**config.mk**
```make
export PLATFORM = asap7
export DESIGN_NAME = magnetron_control
export DESIGN_NICKNAME = d
export VERILOG_FILES = /design/src/rtl/magnetron_control.sv
export SDC_FILE = /design/constraint.sdc
export NUM_CORES = 1
export LEC_CHECK = 0
export BUFFER_PORTS_ARGS = -buffer_cell BUFx2_ASAP7_75t_R
export CORE_MARGIN = 2
export CORE_UTILIZATION = 45
export CORNER = TC
export DETAILED_ROUTE_END_ITERATION = 12
export PLACE_DENSITY = 0.75
export REMOVE_ABC_BUFFERS = 1
export SLEW_MARGIN = 20
export SYNTH_ARGS = -nofsm -noshare
export SYNTH_HDL_FRONTEND = slang
export SYNTH_SLANG_ARGS = --single-unit
```
**constraint.sdc**
```tcl
# times in ps, capacitances in fF
create_clock -name clk -period 198 [get_ports clk]
set_input_delay 29.7 -clock clk [delete_from_list [all_inputs] [get_ports clk]]
set_output_delay 29.7 -clock clk [all_outputs]
set_load 1 [all_outputs]
```
**src/rtl/magnetron_control.sv**
```systemverilog
// rtl/magnetron_control.sv - magnetron power/duty controller with pause, resume and end-of-cook beep
module magnetron_control #(
    parameter int LEVELS      = 4,
    parameter int PERIOD      = 8,
    parameter int BEEP_CYCLES = 16,
    parameter int LVL_W       = 2
) (
    input  logic             clk,
    input  logic             resetn,
    input  logic             startn,
    input  logic             stopn,
    input  logic             clearn,
    input  logic             door_closed,
    input  logic             timer_done,
    input  logic [LVL_W-1:0] power_level,
    output logic             magnetron_on,
    output logic             timer_en,
    output logic             beep,
    output logic [1:0]       state
);

    localparam int PH_W = (PERIOD > 1) ? $clog2(PERIOD) : 1;
    localparam int BC_W = $clog2(BEEP_CYCLES + 1);

    typedef enum logic [1:0] {
        IDLE  = 2'b00,
        RUN   = 2'b01,
        PAUSE = 2'b10,
        DONE  = 2'b11
    } state_t;

    state_t            state_q, state_d;
    logic [PH_W-1:0]   phase_q, phase_d;
    logic [LVL_W-1:0]  lvl_q, lvl_d;
    logic [BC_W-1:0]   beep_q, beep_d;
    logic              startn_q, stopn_q;
    logic              start_evt, stop_evt, go;

    // Out-of-range requests run at the highest level rather than wrapping.
    function automatic logic [LVL_W-1:0] clamp_level(input logic [LVL_W-1:0] p);
        if (int'(p) >= LEVELS) begin
            return LVL_W'(LEVELS - 1);
        end
        return p;
    endfunction

    function automatic int on_cycles(input logic [LVL_W-1:0] l);
        return ((int'(l) + 1) * PERIOD) / LEVELS;
    endfunction

    assign start_evt = ~startn & startn_q;
    assign stop_evt  = ~stopn & stopn_q;
    // A start only counts when nothing of higher priority is present on the same edge.
    assign go        = clearn & ~stop_evt & start_evt & door_closed & ~timer_done;

    always_ff @(posedge clk or negedge resetn) begin
        if (!resetn) begin
            state_q  <= IDLE;
            phase_q  <= '0;
            lvl_q    <= '0;
            beep_q   <= '0;
            startn_q <= 1'b1;
            stopn_q  <= 1'b1;
        end else begin
            state_q  <= state_d;
            phase_q  <= phase_d;
            lvl_q    <= lvl_d;
            beep_q   <= beep_d;
            startn_q <= startn;
            stopn_q  <= stopn;
        end
    end

    always_comb begin
        state_d = state_q;
        phase_d = phase_q;
        lvl_d   = lvl_q;
        beep_d  = beep_q;
        case (state_q)
            IDLE: begin
                if (go) begin
                    state_d = RUN;
                    phase_d = '0;
                    lvl_d   = clamp_level(power_level);
                end
            end
            RUN: begin
                if (!clearn) begin
                    state_d = IDLE;
                end else if (stop_evt) begin
                    state_d = PAUSE;
                end else if (timer_done) begin
                    state_d = DONE;
                    beep_d  = BC_W'(BEEP_CYCLES);
                end else if (!door_closed) begin
                    state_d = PAUSE;
                end else begin
                    phase_d = (phase_q == PH_W'(PERIOD - 1)) ? '0 : phase_q + 1'b1;
                end
            end
            PAUSE: begin
                if (!clearn || stop_evt) begin
                    state_d = IDLE;
                end else if (go) begin
                    state_d = RUN;
                    phase_d = '0;
                    lvl_d   = clamp_level(power_level);
                end
            end
            DONE: begin
                if (!clearn || beep_q <= BC_W'(1)) begin
                    state_d = IDLE;
                    beep_d  = '0;
                end else begin
                    beep_d = beep_q - 1'b1;
                end
            end
            default: state_d = IDLE;
        endcase
    end

    assign magnetron_on = (state_q == RUN) && (int'(phase_q) < on_cycles(lvl_q));
    assign timer_en     = (state_q == RUN);
    assign beep         = (state_q == DONE);
    assign state        = state_q;

endmodule

```
==> results of run 1 <==
[power groups by stage]
| stage | Sequential [W] | Combinational [W] | Clock [W] |
|---|---|---|---|
| floorplan | 0.0000805 | 0.0000322 | 0 |
| global placement | 0.0000788 | 0.0000502 | 0 |
| detailed placement | 0.0000790 | 0.0000507 | 0 |
| CTS | 0.0000771 | 0.0000560 | 0.0000410 |
| global route | 0.0000777 | 0.0000621 | 0.0000441 |
| finish | 0.0000771 | 0.0000597 | 0.0000409 |
[through the flow]
step / worst slack [ps] / instance area (um2) / power (W) / hold slack [ps] / util [%]
after floorplan: -5.372 / 11.96 / 0.0001127 / 3.032 / -
after global placement: -0.6185 / 14.92 / 0.0001290 / 36.07 / 61.11
after detailed placement: -1.701 / 14.92 / 0.0001297 / 36.03 / 61.11
after CTS: -30.95 / 16.53 / 0.0001741 / 3.861 / 67.74
after global routing: -41.04 / 17.42 / 0.0001839 / 1.429 / 71.39
final: -34.93 / 17.42 / 0.0001777 / 3.409 / 71.39
[cell type report]
class                   count  area share (%)
multi-input cells          53           32.97
flip-flops and latches     14           30.46
repair buffers             40           21.84
well taps                  36           6.025
inverters                  14           3.933
tie cells                  14           3.515
clock buffers               3           1.255
[worst register-to-register path: stages, from the launching register on]
cell	delay, ps
DFFASRHQNx1	63
BUFx3	27
INVx5	9
AND2x4	20
BUFx3	18
BUFx6f	15
AND4x1	29
AO221x2	28
[cells in the final DEF (no fill, tap or decap), drive strengths merged]
master,netlist,routed
OA211,1,1
NOR3,1,1
AO22,1,1
OR4,1,1
OA21,5,5
OR3,4,4
BUF,1,43
AO33,1,1
NOR2,3,3
AND3,4,4
AND2,4,5
AO221,2,2
TIEHI,1,14
XNOR2,1,1
AND4,4,4
MAJ,1,1
NAND2,5,5
OR2,2,2
AO21,8,8
INV,14,14
OR5,1,1
OAI21,3,3
DFFASRHQN,14,14
[logic make-up after synthesis]
logic type / count (synthesis) / share of synthesized area [%]
buffers and inverters: 15 / 8.010
xor gates and xnor gates: 1 / 1.377
and+or+nand+nor: 29 / 24.03
DFF: 14 / 45.56
AOI/OAI and AO/OA: 21 / 19.52
adders and majority gates: 1 / 1.126
other: 1 / 0.3755
[worst max path at each step]
stage                     startpoint           end  slack, ps  depth (start not counted)
after floorplan             state[0]     beep_q[0]         -5                          4
after global placement      state[0]    phase_q[2]       -0.6                          5
after detailed placement     stopn_q    phase_q[1]         -2                          4
after CTS                 phase_q[1]  magnetron_on        -31                          5
after global routing      phase_q[1]  magnetron_on        -41                          5
final                     phase_q[1]  magnetron_on        -35                          5
[flip-flops by register name (all words and copies together) (netlist names)]
register  flops
state         2
phase_q       3
beep_q        5
stopn_q       1
lvl_q         2
startn_q      1
[routing by layer]
| layer | GRT usage (%) | share of wire (%) |
|---|---|---|
| M2 | 7.903 | 36 |
| M3 | 7.203 | 48 |
| M4 | 2.243 | 13 |
| M5 | 1.085 | 3.1 |
| M6 | 0 | 0 |
| M7 | 0 | 0 |
[timing repair]
action	4_1_cts	5_1_grt
pin swaps	5	6
endpoints found under the hold margin	16	0
hold buffers	3	0
endpoints found under the setup margin	9	16
setup buffers	7	6
resized for setup	10	7
cloned	1	0
==> impl_metrics.json, run 1 <==
{
  "grt_max_degree": 15,
  "hp-class": "in -> async",
  "post_synth.cell_area_avg_um2": 0.1421,
  "r2r_cells": 7,
  "cpPeakStageDelay_ps": 68,
  "wl_m4_um": 33,
  "grt_use_total_pct": 3.769,
  "clkPwrFrac_pct": 23.0,
  "path_buf_inv": 2,
  "grt_pass1_vias": 854,
  "clock.fmax_ghz": 4.293,
  "area.sequential_um2": 5.307,
  "yosysSeqAreaShare_pct": 45.56,
  "cts.sinks": 14,
  "fin_crit_ps": 232.9,
  "cap_violations": 0,
  "timing.final.ws_setup_ps": -34.93,
  "synth_area_leaders": "DFFASRHQNx1, AO21x1, INVx1",
  "violations": "negative setup slack",
  "ys.flop_type": "DFFASRHQNx1",
  "fp.dieW_um": 9.087,
  "routed_via_density": 5.644,
  "switching_share_pct": 32.87,
  "worstPathMaxFanout": 2,
  "dieArea_um2": 82.57,
  "cts_tree": "built",
  "grt_pass1_wl_um": 394,
  "clk-insertion-delay-late_ps": 42,
  "max_slew_margin_pct": 80.08,
  "path_cells": "INVx1 > NAND2x1 > MAJx2 > AND2x2 > BUFx3",
  "io_buffers": 13,
  "switchingPower_w": 0.00005843,
  "initial_core_util_pct": 47.73,
  "run_status": "complete, but fails checks",
  "drc": 0,
  "wl_um": 255,
  "drive_gt1_share_pct": 48.55,
  "reg2reg_to": "phase_q[2]",
  "vdd.ir_drop.worst_mv": 4.028,
  "skew_ps": 2.771,
  "dr.pass1.iters": 2,
  "pwr_density_cell_nw_per_um2": 10200,
  "die_h_um": 9.087,
  "post-route-period-util_pct": 117.6,
  "async_flop_share_pct": 100.0,
  "synthToLayoutAreaGrowth_pct": 49.57,
  "vias": 982,
  "start_kind": "flip-flop",
  "synth.top_cell.area_share_pct": 45.56,
  "cts_max_path_buffers": 2,
  "syn_area_um2": 11.65,
  "worstReg2RegStart": "state[0]",
  "io_pins": 14,
  "critPathKind": "reg -> out",
  "hold_violations": 0,
  "seqPwrFrac_pct": 43.4,
  "core_area_um2": 24.41,
  "synth_top_area_cell": "DFFASRHQNx1",
  "drtIter0Drc": 39,
  "postRouteAntennaNets": 0,
  "hpwl_um": 177.3,
  "endpoint_kind": "output pin",
  "cts_made_buffers": 3,
  "multiInputGateArea_um2": 5.745,
  "crit_family": "flip-flops",
  "setup_viol": 16,
  "h-tree-depth": 1,
  "cts-root-buf": "BUFx2",
  "internal_power_w": 0.0001193,
  "worstPathRequired_ps": 168,
  "routabilityCongestion": 0.5238,
  "fin_nets": 149,
  "synth_commonest_cells": "DFFASRHQNx1, INVx1, AO21x1",
  "drv_slew": 0,
  "synthCells": 82,
  "synth.most_common_cell": "DFFASRHQNx1",
  "worstMarginPinSlew_ps": 63.76,
  "diodes": 0,
  "tns_ps": -193.8,
  "ys_types": 27,
  "ys_warn_count": 1,
  "leakagePower_nw": 16.55,
  "synth-seq-cells": 14,
  "wl_per_cell_um": 1.466,
  "wl_m2_um": 92,
  "rows": 18,
  "cpMaxStageDelayCell": "DFFASRHQNx1",
  "pwr-share-comb_pct": 33.6,
  "clkSlewWorstSetupHoldPaths_ps": 24,
  "nFillCells": 122,
  "rsz0062_at_grt": "yes",
  "layout.cells.non_filler": 174,
  "r2r_setup_slack_ps": -27,
  "wl_m3_um": 122,
  "grt.overflow.total": 0,
  "dp_cells": 154,
  "critPathArrivalTime_ps": 203
}
No activity file was read; power rests on OpenSTA's default activity.
==> run 2: changes to the inputs <==
CORE_UTILIZATION = 50   (was 45)
PLACE_DENSITY = 0.81   (was 0.75)
==> run 2 against run 1 <==
The run still ends with negative setup slack unresolved. Final cell count shrank 3.4%. Design area shrank 3.0%. Register-to-register slack gained 8 ps. Clock power shrank 1%. Sequential share of layout area grew 0.95 points. Die area shrank 5.7%. Flip-flop and latch count is the same. Critical path type unchanged. Critical endpoint unchanged.
==> impl_metrics.json, run 2 (same netlist as run 1, synthesis figures left out) <==
{
  "largest_register_ffs": 5,
  "grt_pass1_vias": 898,
  "final_util_pct": 77.47,
  "fin_nets": 145,
  "initial_core_util_pct": 53.41,
  "cts_tree": "built",
  "skew_ps": 2.718,
  "endpoint_kind": "output pin",
  "area.sequential_um2": 5.307,
  "layout.cells.non_filler": 168,
  "clk-insertion-delay-late_ps": 41,
  "crit_family": "flip-flops",
  "hpwl_um": 177.8,
  "cts_made_buffers": 3,
  "fp.dieW_um": 8.826,
  "run_status": "complete, but fails checks",
  "die_h_um": 8.826,
  "clkSlewWorstSetupHoldPaths_ps": 24,
  "crit_cells": 5,
  "top_layer": "M5",
  "cap_violations": 0,
  "p_total_w": 0.0001755,
  "routabilityCongestion": 0.5066,
  "pwr_density_cell_nw_per_um2": 10390,
  "wl_m4_um": 28,
  "grt_use_total_pct": 3.975,
  "leakagePower_nw": 15.60,
  "diodes": 0,
  "drtIter0Drc": 29,
  "synthToLayoutAreaGrowth_pct": 45.06,
  "hp-class": "in -> async",
  "cpPeakStageDelay_ps": 64,
  "dieArea_um2": 77.90,
  "wl_m2_um": 92,
  "dr.pass1.iters": 2,
  "routed_via_density": 5.774,
  "vias": 970,
  "multiInputGateArea_um2": 5.715,
  "drc": 0,
  "worstPathRequired_ps": 168,
  "worstMarginPinSlew_ps": 64.15,
  "final_cell_mix": "BUFx3, BUFx2, DFFASRHQNx1, TIEHIx1, INVx1",
  "wl_um": 245,
  "path_cells": "BUFx3 > INVx5 > AND2x4 > AND2x2 > BUFx3",
  "cts-root-buf": "BUFx2",
  "drv_slew": 0,
  "hold_violations": 0,
  "critPathKind": "reg -> out",
  "top_register": "beep_q",
  "reg_top3": "beep_q: 5 flops, phase_q: 3 flops",
  "worstPathMaxFanout": 5,
  "io_buffers": 13,
  "dp_cells": 152,
  "h-tree-depth": 1,
  "grt_pass1_wl_um": 401,
  "rows": 17,
  "max_slew_margin_pct": 79.95,
  "cts.sinks": 14,
  "path_buf_inv": 3,
  "cts_max_path_buffers": 2,
  "rsz0062_at_grt": "yes",
  "nFillCells": 121,
  "grt_max_degree": 15,
  "cpMaxStageDelayCell": "DFFASRHQNx1",
  "wl_per_cell_um": 1.458,
  "critPathMostFrequentCell": "BUFx3",
  "final_common_cell": "BUFx3",
  "setup_viol": 17,
  "core_area_um2": 21.81,
  "io_pins": 14,
  "drive_gt1_share_pct": 47.76,
  "vdd.ir_drop.worst_mv": 4.948,
  "clock.fmax_ghz": 4.369,
  "fin_crit_ps": 228.9,
  "critPathArrivalTime_ps": 199,
  "postRouteAntennaNets": 0,
  "r2r_cells": 6,
  "wl_m3_um": 117,
  "post-route-period-util_pct": 115.6,
  "violations": "negative setup slack",
  "start_kind": "flip-flop",
  "grt.overflow.total": 0,
  "timing.final.ws_setup_ps": -30.90
}
-- run 2: changes by cell type in the layout (fill, tap and decap cells not counted), sizes merged --
cell	change
BUF	-4
-- run 2: layer usage --
layer	up-vias	track usage, %
M6	0	0
M1	373	-
M7	-	0
M3	57	7.753
M4	10	2.045
M2	530	8.114
M5	0	1.487
-- run 2: what timing repair did --
item,in CTS,in global routing
gates resized for setup,14,5
hold endpoints to repair,16,0
pin swaps,8,9
setup buffers,6,4
gates cloned,1,0
setup endpoints to repair,9,17
hold buffers,3,0
-- run 2: per-stage QoR --
stage	setup WS, ps	cell area (um2)	hold slack (ps)	setup TNS (ps)
after floorplan	-5.372	11.96	3.032	-6.337
after CTS	-32.08	16.43	3.761	-162.7
after detailed placement	-2.108	14.86	36.40	-3.738
after global placement	-0.2989	14.86	36.05	-0.2989
after global routing	-37.68	16.90	2.383	-280.2
final	-30.90	16.90	3.498	-185.5
-- run 2: worst paths after layout --
kind / from / end / slack, ps
max in group asynchronous: resetn / startn_q / 153
min in group clk: startn / startn_q / 4
min reg2reg: lvl_q[0] / lvl_q[0] / 73
min: resetn / beep_q[3] / 3
max reg2reg: state[0] / lvl_q[0] / -19
max: state[0] / magnetron_on / -31
-- run 2: report_power, final --
group	switching [W]	total, W	internal, W
combinational	0.0000270	0.0000580	0.0000310
clock	0.0000248	0.0000405	0.0000157
sequential	0.00000596	0.0000770	0.0000710
-- run 2: layout make-up --
cell class	count	area share (%)
multi-input cells	53	33.82
flip-flops and latches	14	31.41
repair buffers	36	20.02
well taps	34	5.867
inverters	14	3.969
tie cells	14	3.624
clock buffers	3	1.294
==> run 3: changes to the inputs <==
ABC_AREA = 1   (was default)
CORE_UTILIZATION = 51   (was 50)
==> run 3 against run 2 <==
The run still ends with negative setup slack unresolved. Sequential power is 9.1% higher. Routed wire length is 16% higher. Combinational power shrank 2%. Global-route usage increased by 0.29 points. Die area increased by 9.3%. Utilization is 2.3 points higher. Sequential share of layout area shrank 4.7 points. Hold slack gained 0.86 ps. Final cell count up 10%. Critical path type unchanged. Critical endpoint unchanged. Largest power group unchanged.
==> impl_metrics.json, run 3 <==
{
  "skew_ps": 2.679,
  "setup_viol": 16,
  "worstReg2RegStart": "state[0]",
  "vdd.ir_drop.worst_mv": 7.456,
  "top_register": "beep_q",
  "initial_core_util_pct": 55.90,
  "h-tree-depth": 1,
  "synth_comb_area_leader": "simple AND/OR/NAND/NOR gates",
  "grt_pass1_vias": 975,
  "synth_commonest_cells": "NOR2x1, DFFASRHQNx1, AOI21x1, OAI21x1",
  "diodes": 0,
  "dr.pass1.iters": 2,
  "fp.dieW_um": 9.227,
  "grt_max_degree": 15,
  "yosys.area_share.simple_pct": 31.49,
  "hold_violations": 0,
  "wl_m2_um": 110,
  "layout.cells.non_filler": 185,
  "largest_register_ffs": 5,
  "cts-root-buf": "BUFx2",
  "final_common_cell": "BUFx3",
  "clock.fmax_ghz": 4.287,
  "drtIter0Drc": 5,
  "async_flop_share_pct": 100.0,
  "r2r_cells": 8,
  "ys.flop_type": "DFFASRHQNx1",
  "worstPathMaxFanout": 3,
  "whs_ps": 4.358,
  "violations": "negative setup slack",
  "critPathKind": "reg -> out",
  "drive_gt1_share_pct": 49.66,
  "drc": 0,
  "worstMarginPinSlew_ps": 65.77,
  "worstPathRequired_ps": 168,
  "fin_crit_ps": 233.3,
  "wl_m3_um": 143,
  "io_pins": 14,
  "synth-adder-area-share_pct": 0,
  "die_h_um": 9.227,
  "rsz0062_at_grt": "yes",
  "final_cell_mix": "BUFx3, BUFx2, NOR2x1, DFFASRHQNx1, TIEHIx1",
  "fin_nets": 160,
  "synthCells": 91,
  "synth.most_common_cell": "NOR2x1",
  "synth_area_leaders": "DFFASRHQNx1, NOR2x1, AOI21x1",
  "dp_cells": 165,
  "cts_made_buffers": 3,
  "wl_um": 285,
  "grt.overflow.total": 0,
  "synthXorXnorAreaFrac_pct": 3.452,
  "grt_use_total_pct": 4.268,
  "wl_m4_um": 26,
  "final_area_um2": 19.89,
  "clkSlewWorstSetupHoldPaths_ps": 25,
  "postRouteAntennaNets": 0,
  "cap_violations": 0,
  "wl_per_cell_um": 1.541,
  "dieArea_um2": 85.14,
  "post_synth.cell_area_avg_um2": 0.1532,
  "tns_ps": -355.9,
  "cts_tree": "built",
  "io_buffers": 13,
  "synth_compound_area_share_pct": 18.31,
  "cts.sinks": 14,
  "synthToLayoutAreaGrowth_pct": 42.68,
  "ys_types": 27,
  "clk-insertion-delay-late_ps": 42,
  "timing.final.ws_setup_ps": -35.26,
  "routabilityCongestion": 0.4724,
  "cp-endpoint": "magnetron_on",
  "synth.top_cell.area_share_pct": 38.08,
  "core_area_um2": 24.93,
  "start_kind": "flip-flop",
  "ys_warn_count": 1,
  "vias": 1034,
  "pwr_density_cell_nw_per_um2": 9186,
  "hpwl_um": 193.3,
  "synth-seq-cells": 14,
  "r2r_setup_slack_ps": -29,
  "routed_via_density": 5.589,
  "syn_area_um2": 13.94,
  "cts_max_path_buffers": 2,
  "dpl-instance-area_um2": 17.44,
  "leakagePower_nw": 20.88,
  "max_slew_margin_pct": 79.45,
  "post-route-period-util_pct": 117.8,
  "yosysSeqAreaShare_pct": 38.08,
  "grt_pass1_wl_um": 466,
  "critPathArrivalTime_ps": 204,
  "crit_start": "state[0]",
  "reg2reg_to": "phase_q[2]",
  "run_status": "complete, but fails checks",
  "reg_top3": "beep_q: 5 flops, phase_q: 3 flops",
  "synth_top_area_cell": "DFFASRHQNx1",
  "drv_slew": 0,
  "hp-class": "in -> reg",
  "endpoint_kind": "output pin",
  "rows": 18
}
-- run 3: cell types whose count changed after synthesis, sizes merged, moves of 4 or more --
cell   previous run  this run
AND4              4         0
AOI21             0         7
OA21              5         0
AO21              8         2
NOR2              3        17
OAI21             3         7
INV              14        10
NAND2             5         9
-- run 3: cells by family after synthesis --
group,after synthesis
other,1
AOI/OAI and AO/OA,21
DFF,14
and+or+nand+nor,39
xor gates and xnor gates,3
buffers and inverters,13
-- run 3: worst min path at each step --
stage / start / end / slack (ps) / cells past startpoint
4_1_cts: resetn / beep_q[4] / 4 / 2
3_5_place_dp: startn / startn_q / 38 / 1
3_3_place_gp: startn / startn_q / 38 / 1
2_1_floorplan: resetn / startn_q / 3 / 0
6_report: power_level[1] / lvl_q[1] / 4 / 3
5_1_grt: resetn / beep_q[4] / 4 / 2
-- run 3: area by class of cell --
type,instances,area (um2)
clock buffers,3,0.2187
fillers,93,5.045
inverters,10,0.6415
multi-input cells,63,7.611
flip-flops and latches,14,5.307
well taps,36,1.050
tie cells,14,0.6124
repair buffers,45,4.447
-- run 3: through the flow --
| step | power, W | setup slack [ps] | util, % |
|---|---|---|---|
| 2_1_floorplan | 0.0001212 | -49.18 | - |
| 3_3_place_gp | 0.0001328 | -12.16 | 69.94 |
| 3_5_place_dp | 0.0001338 | -16.19 | 69.94 |
| 4_1_cts | 0.0001772 | -35.45 | 78.60 |
| 5_1_grt | 0.0001883 | -43.24 | 79.77 |
| 6_report | 0.0001827 | -35.26 | 79.77 |
-- run 3: metal layers --
metal  vias up  global-route usage, %  part of all wire, %
M4           7                  1.360                  9.1
M5           0                  1.329                  1.8
M7           -                      0                    0
M2         580                  9.245                   39
M6           0                      0                    0
M3          55                  8.696                   50
M1         392                      -                    -
-- run 3: power by group --
| group | switching [W] | internal, W |
|---|---|---|
| combinational | 0.0000326 | 0.0000245 |
| sequential | 0.00000887 | 0.0000751 |
| clock | 0.0000258 | 0.0000157 |
| total | 0.0000673 | 0.000115 |
-- run 3: worst max-delay path: stages (launching register included) --
cell and delay [ps]:
DFFASRHQNx1 67, BUFx6f 27, INVx8 8, BUFx12f 15
NAND2x2 8, AOI211x1 14, BUFx3 21
-- run 3: repair_timing --
action | 4_1_cts | 5_1_grt
pin swaps | 11 | 7
hold endpoints to repair | 16 | 0
resized for setup | 15 | 5
setup buffers | 12 | 5
endpoints found under the setup margin | 15 | 17
hold buffers | 3 | 0
